`config.mk`:
```
export PLATFORM = asap7
export DESIGN_NAME = bus_arbiter
export DESIGN_NICKNAME = d
export VERILOG_FILES = /design/src/rtl/bus_pkg.sv /design/src/rtl/bus_fairness_counter.sv /design/src/rtl/bus_arbiter.sv
export SDC_FILE = /design/constraint.sdc
export NUM_CORES = 1
export LEC_CHECK = 0
export ABC_AREA = 1
export BUFFER_PORTS_ARGS = -buffer_cell BUFx2_ASAP7_75t_R
export CAP_MARGIN = 20
export CORE_MARGIN = 3
export CORE_UTILIZATION = 52
export CORNER = TC
export DETAILED_ROUTE_END_ITERATION = 7
export GPL_ROUTABILITY_DRIVEN = 0
export PLACE_DENSITY = 0.79
export REMOVE_ABC_BUFFERS = 1
export SLEW_MARGIN = 15
export SYNTH_ARGS = -nofsm -noshare
export SYNTH_HDL_FRONTEND = slang
export SYNTH_SLANG_ARGS = --single-unit
```
`constraint.sdc`:
```
# times in ps, capacitances in fF
create_clock -name sys_clk -period 270 [get_ports sys_clk]
set_input_delay 40.5 -clock sys_clk [delete_from_list [all_inputs] [get_ports sys_clk]]
set_output_delay 40.5 -clock sys_clk [all_outputs]
set_load 1 [all_outputs]
```
`src/rtl/bus_pkg.sv`:
```
// bus_pkg: shared state, owner codes and bus width defaults for the system memory port
package bus_pkg;
  localparam int BUS_ADDR_W = 16;
  localparam int BUS_DATA_W = 8;
  typedef enum logic [1:0] {IDLE, ISSUE, WAIT, DONE} state_t;
  typedef enum logic [1:0] {OWNER_NONE = 2'd0, OWNER_CPU = 2'd1, OWNER_VID = 2'd2} owner_t;
endpackage

```
`src/rtl/bus_fairness_counter.sv`:
```
// bus_fairness_counter: counts consecutive video grants taken while the CPU waits
module bus_fairness_counter #(
  parameter int MAX_VID_RUN = 4
) (
  input  logic sys_clk,
  input  logic reset_n,
  input  logic grant_vid,
  input  logic grant_cpu,
  input  logic cpu_pending,
  output logic force_cpu
);
  logic [3:0] run_cnt;
  always_ff @(posedge sys_clk)
    if (!reset_n || grant_cpu || (grant_vid && !cpu_pending)) run_cnt <= '0;
    else if (grant_vid && run_cnt != 4'(MAX_VID_RUN)) run_cnt <= run_cnt + 4'd1;
  assign force_cpu = run_cnt == 4'(MAX_VID_RUN);
endmodule

```
`src/rtl/bus_arbiter.sv`:
```
// bus_arbiter: shares the system memory port between the CPU and the video fetcher
module bus_arbiter
  import bus_pkg::*;
#(
  parameter int ADDR_W      = BUS_ADDR_W,
  parameter int DATA_W      = BUS_DATA_W,
  parameter int MEM_LATENCY = 1,
  parameter int MAX_VID_RUN = 4
) (
  input  logic              sys_clk,
  input  logic              reset_n,
  input  logic              cpu_req,
  input  logic              cpu_we,
  input  logic [ADDR_W-1:0] cpu_addr,
  input  logic [DATA_W-1:0] cpu_wr_data,
  output logic              cpu_ack,
  output logic [DATA_W-1:0] cpu_rd_data,
  input  logic              vid_req,
  input  logic [ADDR_W-1:0] vid_addr,
  output logic              vid_ack,
  output logic [DATA_W-1:0] vid_rd_data,
  output logic [ADDR_W-1:0] mem_addr,
  output logic              mem_we,
  output logic [DATA_W-1:0] mem_wr_data,
  input  logic [DATA_W-1:0] mem_rd_data,
  output logic [1:0]        bus_owner
);
  state_t     state;
  owner_t     owner;
  logic [1:0] lat_cnt;
  logic       force_cpu, grant_cpu, grant_vid;
  assign grant_cpu = state == IDLE && cpu_req && (!vid_req || force_cpu);
  assign grant_vid = state == IDLE && vid_req && !grant_cpu;
  assign bus_owner = owner;
  bus_fairness_counter #(.MAX_VID_RUN(MAX_VID_RUN)) u_fair (
    .sys_clk(sys_clk), .reset_n(reset_n), .grant_vid(grant_vid),
    .grant_cpu(grant_cpu), .cpu_pending(cpu_req), .force_cpu(force_cpu)
  );
  // mem_addr/mem_we double as the grant-time latch, so they are valid from ISSUE onward
  always_ff @(posedge sys_clk)
    if (!reset_n) begin
      state       <= IDLE;
      owner       <= OWNER_NONE;
      lat_cnt     <= '0;
      cpu_ack     <= 1'b0;
      vid_ack     <= 1'b0;
      mem_we      <= 1'b0;
      mem_addr    <= '0;
      mem_wr_data <= '0;
      cpu_rd_data <= '0;
      vid_rd_data <= '0;
    end else begin
      cpu_ack <= 1'b0;
      vid_ack <= 1'b0;
      mem_we  <= 1'b0;
      case (state)
        IDLE: if (grant_cpu || grant_vid) begin
          state    <= ISSUE;
          owner    <= grant_cpu ? OWNER_CPU : OWNER_VID;
          mem_addr <= grant_cpu ? cpu_addr : vid_addr;
          mem_we   <= grant_cpu && cpu_we;
          if (grant_cpu) mem_wr_data <= cpu_wr_data;
        end
        ISSUE: begin
          state   <= mem_we ? DONE : WAIT;
          cpu_ack <= mem_we;
          lat_cnt <= 2'(MEM_LATENCY - 1);
        end
        WAIT: if (lat_cnt == 2'd0) begin
          state   <= DONE;
          cpu_ack <= owner == OWNER_CPU;
          vid_ack <= owner == OWNER_VID;
          if (owner == OWNER_CPU) cpu_rd_data <= mem_rd_data;
          else vid_rd_data <= mem_rd_data;
        end else lat_cnt <= lat_cnt - 2'd1;
        DONE: begin
          state <= IDLE;
          owner <= OWNER_NONE;
        end
      endcase
    end
endmodule

```
==> results of run 1 <==
==> power breakdown <==
group / leakage, nW / switching (mW) / internal, mW
clock network: 1.67 / 0.0771 / 0.0866
logic: 33.5 / 0.135 / 0.110
registers: 11.8 / 0.0151 / 0.280
==> stage by stage <==
stage                     setup TNS, ps  setup WS [ps]  utilization  power [mW]
after floorplan                   -2068           -102            -       0.454
after global placement                0           13.7        0.658       0.526
after detailed placement              0           6.01        0.658       0.529
after CTS                             0           2.56        0.724       0.702
after global routing                  0           1.02        0.727       0.727
final                                 0           8.53        0.727       0.704
==> path summary, 6_finish.rpt <==
check,start,to,slack (ps),depth (start not counted)
min reg2reg,bus_owner[0],vid_ack,62,1
max reg2reg,state[1],mem_addr[0],9,6
min,cpu_we,mem_we,9,3
max,state[1],mem_addr[0],9,6
==> registers in the layout, summed over array words and instances (netlist names), 2 cells and up <==
name            flops
bus_owner           2
cpu_rd_data         8
lat_cnt             2
mem_addr           16
mem_wr_data         8
state               2
u_fair.run_cnt      4
vid_rd_data         8
==> cell usage after synthesis, types with 2 or more instances <==
master / n / area, um^2
AO21x1: 14 / 1.22
BUFx6f: 6 / 0.875
DFFHQNx1: 53 / 15.5
AND3x1: 11 / 0.962
BUFx3: 4 / 0.350
INVx1: 56 / 2.45
NAND2x1: 10 / 0.875
NOR2x2: 2 / 0.292
AOI21x1: 19 / 2.22
OAI21x1: 42 / 4.90
BUFx2: 6 / 0.437
OA21x2: 8 / 0.816
NAND3x1: 2 / 0.321
AND2x2: 3 / 0.262
NAND2x2: 4 / 0.583
OR4x1: 24 / 2.45
NOR2x1: 41 / 3.59
OR3x1: 3 / 0.262
==> cells in the final DEF (no fill, tap or decap) <==
cell,count
OR4x1,24
AOI211x1,1
DFFHQNx1,53
AOI221x1,1
INVx1,56
BUFx3,10
NAND3x1,2
NOR2x1,41
BUFx4f,1
NOR2x2,2
AND4x1,1
OR3x1,3
NAND2x1,10
AO21x1,14
AOI21x1,19
OA21x2,8
AND2x2,3
NAND2x2,5
INVx3,1
OAI21x1,42
BUFx10,2
BUFx2,151
XOR2x2,1
BUFx6f,3
AND3x1,11
BUFx24,1
==> cell type report <==
class	instances	area, um^2	share of cell area
multi-input combinational	188	19.5	0.371
sequential	53	15.5	0.294
timing repair buffer	160	12.1	0.229
inverter	57	2.52	0.0479
clock buffer	8	1.21	0.0230
tap	62	1.81	0.0344
==> cell families after synthesis <==
| family | count (synthesis) |
|---|---|
| AND/OR/NAND/NOR | 101 |
| AO/OA/AOI/OAI | 85 |
| buffers and inverters | 74 |
| flip-flops | 53 |
| XOR/XNOR | 1 |
==> worst max-delay path, cell delays in order (launching register included) <==
cell	delay, ps
DFFHQNx1	72
NAND2x2	30
NOR2x1	38
BUFx6f	35
OR4x1	42
OAI21x1	11
BUFx2	20
==> layer usage <==
layer | GRT usage | up-vias
M1 | - | 1324
M2 | 0.104 | 1598
M3 | 0.102 | 232
M4 | 0.0642 | 48
M5 | 0.0227 | 0
M6 | 0 | 0
M7 | 0 | -
==> what timing repair did <==
item	in CTS	in global routing
setup endpoints to repair	0	22
hold endpoints to repair	33	0
setup buffers	0	1
hold buffers	49	0
gates resized for setup	0	2
==> flow_summary.json, run 1 <==
{
  "status": "finished clean",
  "m2_length_um": 326,
  "ir_worst_vdd_mv": 3.33,
  "finClkSkew_ps": 6.09,
  "insertion_delay_ps": 59,
  "clockBufferDepth": 2,
  "wl_m3_um": 430,
  "netlist_instances": 314,
  "root_buffer": "BUFx2",
  "path_max_fanout": 15,
  "routed_wl_um": 1050,
  "crit_path_start_kind": "flip-flop",
  "layout_worst_path_cycle_share": 0.968,
  "die_area_um2": 215,
  "fill_cells": 386,
  "synthAdderAreaFrac": 0,
  "dr.pass1.iters": 4,
  "syn-cell-area_um2": 39.1,
  "power_density_nw_per_um2": 13400,
  "ioPinCount": 98,
  "top_layer": "M5",
  "drive_above_1_share": 0.403,
  "yosysWarnings": 1,
  "fin_cells": 528,
  "antenna_cells": 0,
  "fin_nets": 518,
  "crit_type": "reg2reg",
  "worst_slew_pin_slew_ps": 72.5,
  "dp_cells": 469,
  "placed_area_um2": 47.6,
  "synth_comb_area_leader": "simple AND/OR/NAND/NOR gates",
  "grt_setup_unrepaired": "false",
  "grt_pass1_vias": 3213,
  "clkTransAtPathRegs_ps": 51,
  "async_flop_share": 0,
  "cts_tree": "done",
  "leakagePower_nw": 47.0,
  "max_freq_ghz": 3.82,
  "core.rowCount": 31,
  "synth_compound_area_frac": 0.244,
  "grt_remaining_overflow": 0,
  "gr-usage-all-layers": 0.0589,
  "ys_seq_area_frac": 0.395,
  "synth_seq_cells": 53,
  "required_ps": 319,
  "end_kind": "flip-flop",
  "slew_headroom": 0.774,
  "hold_class": "in2reg",
  "dp_hpwl_um": 802,
  "drc": 0,
  "htree_num_levels": 2,
  "die_width_um": 14.7,
  "synth_cell_types": 24,
  "core_area_um2": 72.3,
  "wl_m4_um": 226,
  "grt_pass1_wl_um": 1630,
  "max_cap_violations": 0,
  "portBuffers": 97,
  "drtIter0Drc": 82,
  "grt_start_max_net_pins": 26,
  "syn_area_per_cell_um2": 0.125,
  "numCtsBuffers": 5,
  "holdWs_ps": 9.08,
  "fin_area_um2": 52.6,
  "cp.arrival_ps": 311,
  "synthSimpleGateAreaFrac": 0.248,
  "synth_xor_area_frac": 0.00410,
  "drtAntennaViolNets": 0,
  "min_period_ps": 261,
  "via_per_inst": 6.06,
  "vias": 3202,
  "clock_sinks": 53,
  "die_height_um": 14.7,
  "hold_viol": 0,
  "synth_ff_type": "DFFHQNx1",
  "area_growth_pct": 34.4,
  "setup_viol": 0,
  "start_util": 0.541,
  "slew_viol_final": 0,
  "routedWlPerCell_um": 1.98
}
(Power assumes the default switching activity.)
==> run 2: changes to the inputs <==
--- a/config.mk
+++ b/config.mk
@@ -9,11 +9,11 @@
 export BUFFER_PORTS_ARGS = -buffer_cell BUFx2_ASAP7_75t_R
 export CAP_MARGIN = 20
 export CORE_MARGIN = 3
-export CORE_UTILIZATION = 52
+export CORE_UTILIZATION = 55
 export CORNER = TC
 export DETAILED_ROUTE_END_ITERATION = 7
 export GPL_ROUTABILITY_DRIVEN = 0
-export PLACE_DENSITY = 0.79
+export PLACE_DENSITY = 0.83
 export REMOVE_ABC_BUFFERS = 1
 export SLEW_MARGIN = 15
 export SYNTH_ARGS = -nofsm -noshare
==> constraint.sdc (replaced) <==
# times in ps, capacitances in fF
create_clock -name sys_clk -period 310 [get_ports sys_clk]
set_input_delay 46.5 -clock sys_clk [delete_from_list [all_inputs] [get_ports sys_clk]]
set_output_delay 46.5 -clock sys_clk [all_outputs]
set_load 1 [all_outputs]
==> run 2 against run 1 <==
Hold slack lost 6.3 ps. First-iteration DRC count shrank 23%. Sequential power shrank 12%. Register-to-register slack gained 11 ps. Fmax shrank 9.9%. Sequential cell count is the same. Setup slack gained 11 ps. Wire length shrank 6.9%. Clock skew shrank 0.88 ps. Critical path type unchanged. Largest power group unchanged. Highest routed layer unchanged.
==> flow_summary.json, run 2 (synthesis results as in run 1) <==
{
  "status": "finished clean",
  "end_kind": "flip-flop",
  "slowest_delay_ps": 91,
  "crit_start": "state[0]",
  "drtIter0Drc": 63,
  "htree_num_levels": 2,
  "layout_worst_path_cycle_share": 0.936,
  "numCtsBuffers": 5,
  "grt_pass1_wl_um": 1480,
  "die_width_um": 14.4,
  "gr-usage-all-layers": 0.0549,
  "crit_type": "reg2reg",
  "dp_cells": 462,
  "crit_chain": "NAND2x2 -> NOR2x2 -> NAND2x2 -> BUFx6f -> NOR2x1 -> OAI21x1 -> BUFx2",
  "routedWlPerCell_um": 1.99,
  "crit_path_start_kind": "flip-flop",
  "worstHoldStart": "vid_addr[2]",
  "drive_above_1_share": 0.353,
  "grt_pass1_vias": 2867,
  "finalPower_uw": 558,
  "hold_viol": 0,
  "cts_resized": 0,
  "slew_headroom": 0.711,
  "path_max_fanout": 24,
  "final_common_cell": "BUFx2",
  "routed_wl_um": 975,
  "slew_viol_final": 0,
  "drc": 0,
  "leakagePower_nw": 42.7,
  "required_ps": 357,
  "final_cell_mix": "BUFx2 (123), INVx1 (56), DFFHQNx1 (53), OAI21x1 (42), NOR2x1 (41)",
  "drtAntennaViolNets": 0,
  "setup_viol": 0,
  "worst_slew_pin_slew_ps": 92.6,
  "critPathBufInv": 2,
  "timing.rr.start": "state[0]",
  "area_growth_pct": 26.0,
  "power_density_nw_per_um2": 11300,
  "antenna_cells": 0,
  "start_util": 0.577,
  "fin_nets": 482,
  "cp.arrival_ps": 337,
  "grt_remaining_overflow": 0,
  "max_freq_ghz": 3.45,
  "insertion_delay_ps": 57,
  "dr.pass1.iters": 4,
  "via_per_inst": 6.01,
  "fill_cells": 361,
  "die_height_um": 14.4,
  "dp_hpwl_um": 805,
  "die_area_um2": 208,
  "crit_top_cell": "NAND2x2",
  "portBuffers": 97,
  "fin_cells": 490,
  "regMostFlops": "mem_addr",
  "ioPinCount": 98,
  "slowest_stage": "DFFHQNx1",
  "clock_sinks": 53,
  "dpl_worst_slack_ps": 38.2,
  "clkTransAtPathRegs_ps": 48,
  "root_buffer": "BUFx2",
  "clockBufferDepth": 2,
  "setup_ws_ps": 19.8,
  "max_cap_violations": 0,
  "core_area_um2": 67.8,
  "grt_setup_unrepaired": "false",
  "vias": 2943,
  "crit_family": "simple AND/OR/NAND/NOR gates",
  "hold_class": "in2reg",
  "core.rowCount": 30,
  "largest_register_ffs": 16,
  "regArea_um2": 15.5,
  "grt_start_max_net_pins": 31,
  "min_period_ps": 290,
  "multi_input_area_um2": 19.4,
  "cts_tree": "done",
  "finClkSkew_ps": 5.21,
  "ir_worst_vdd_mv": 4.16
}
run 2: tightest hold or removal path, cell delays in order:
cell and delay, ps:
BUFx2 16, OAI21x1 12, OAI21x1 10
run 2: cell type report:
cell class	count	area share
multi-input combinational	187	0.393
sequential	53	0.313
timing repair buffer	125	0.190
inverter	57	0.0512
tap	60	0.0355
clock buffer	8	0.0171
run 2: worst paths after layout:
check | cells after the start | end | slack [ps]
max reg2reg | 7 | mem_addr[8] | 20
min reg2reg | 1 | lat_cnt[1] | 57
max | 7 | mem_addr[8] | 20
min | 3 | mem_addr[2] | 3
run 2: timing repair:
item / CTS / global route
hold buffers: 1 / 19
setup buffers: 0 / 0
endpoints found under the hold margin: 1 / 18
run 2: power breakdown:
group | switching [mW] | total, mW | leakage (nW) | internal [mW]
combinational | 0.107 | 0.189 | 29.8 | 0.0819
clock | 0.0617 | 0.108 | 1.02 | 0.0467
sequential | 0.0166 | 0.261 | 11.8 | 0.244
run 2: through the flow:
| step | utilization | hold slack, ps | area, um^2 | setup TNS [ps] |
|---|---|---|---|---|
| CTS | 0.707 | 0.341 | 47.9 | 0 |
| floorplan | - | 47.4 | 37.4 | -1173 |
| global placement | 0.693 | 60.8 | 47.0 | 0 |
| global route | 0.727 | 0.126 | 49.3 | 0 |
| detailed placement | 0.693 | 63.0 | 47.0 | 0 |
| finish | 0.727 | 2.83 | 49.3 | 0 |
run 2: metal layers:
layer  wire length (um)  track usage
M7                    0            0
M6                    0            0
M5                   70       0.0275
M4                  210       0.0665
M3                  385       0.0848
M2                  309       0.0984
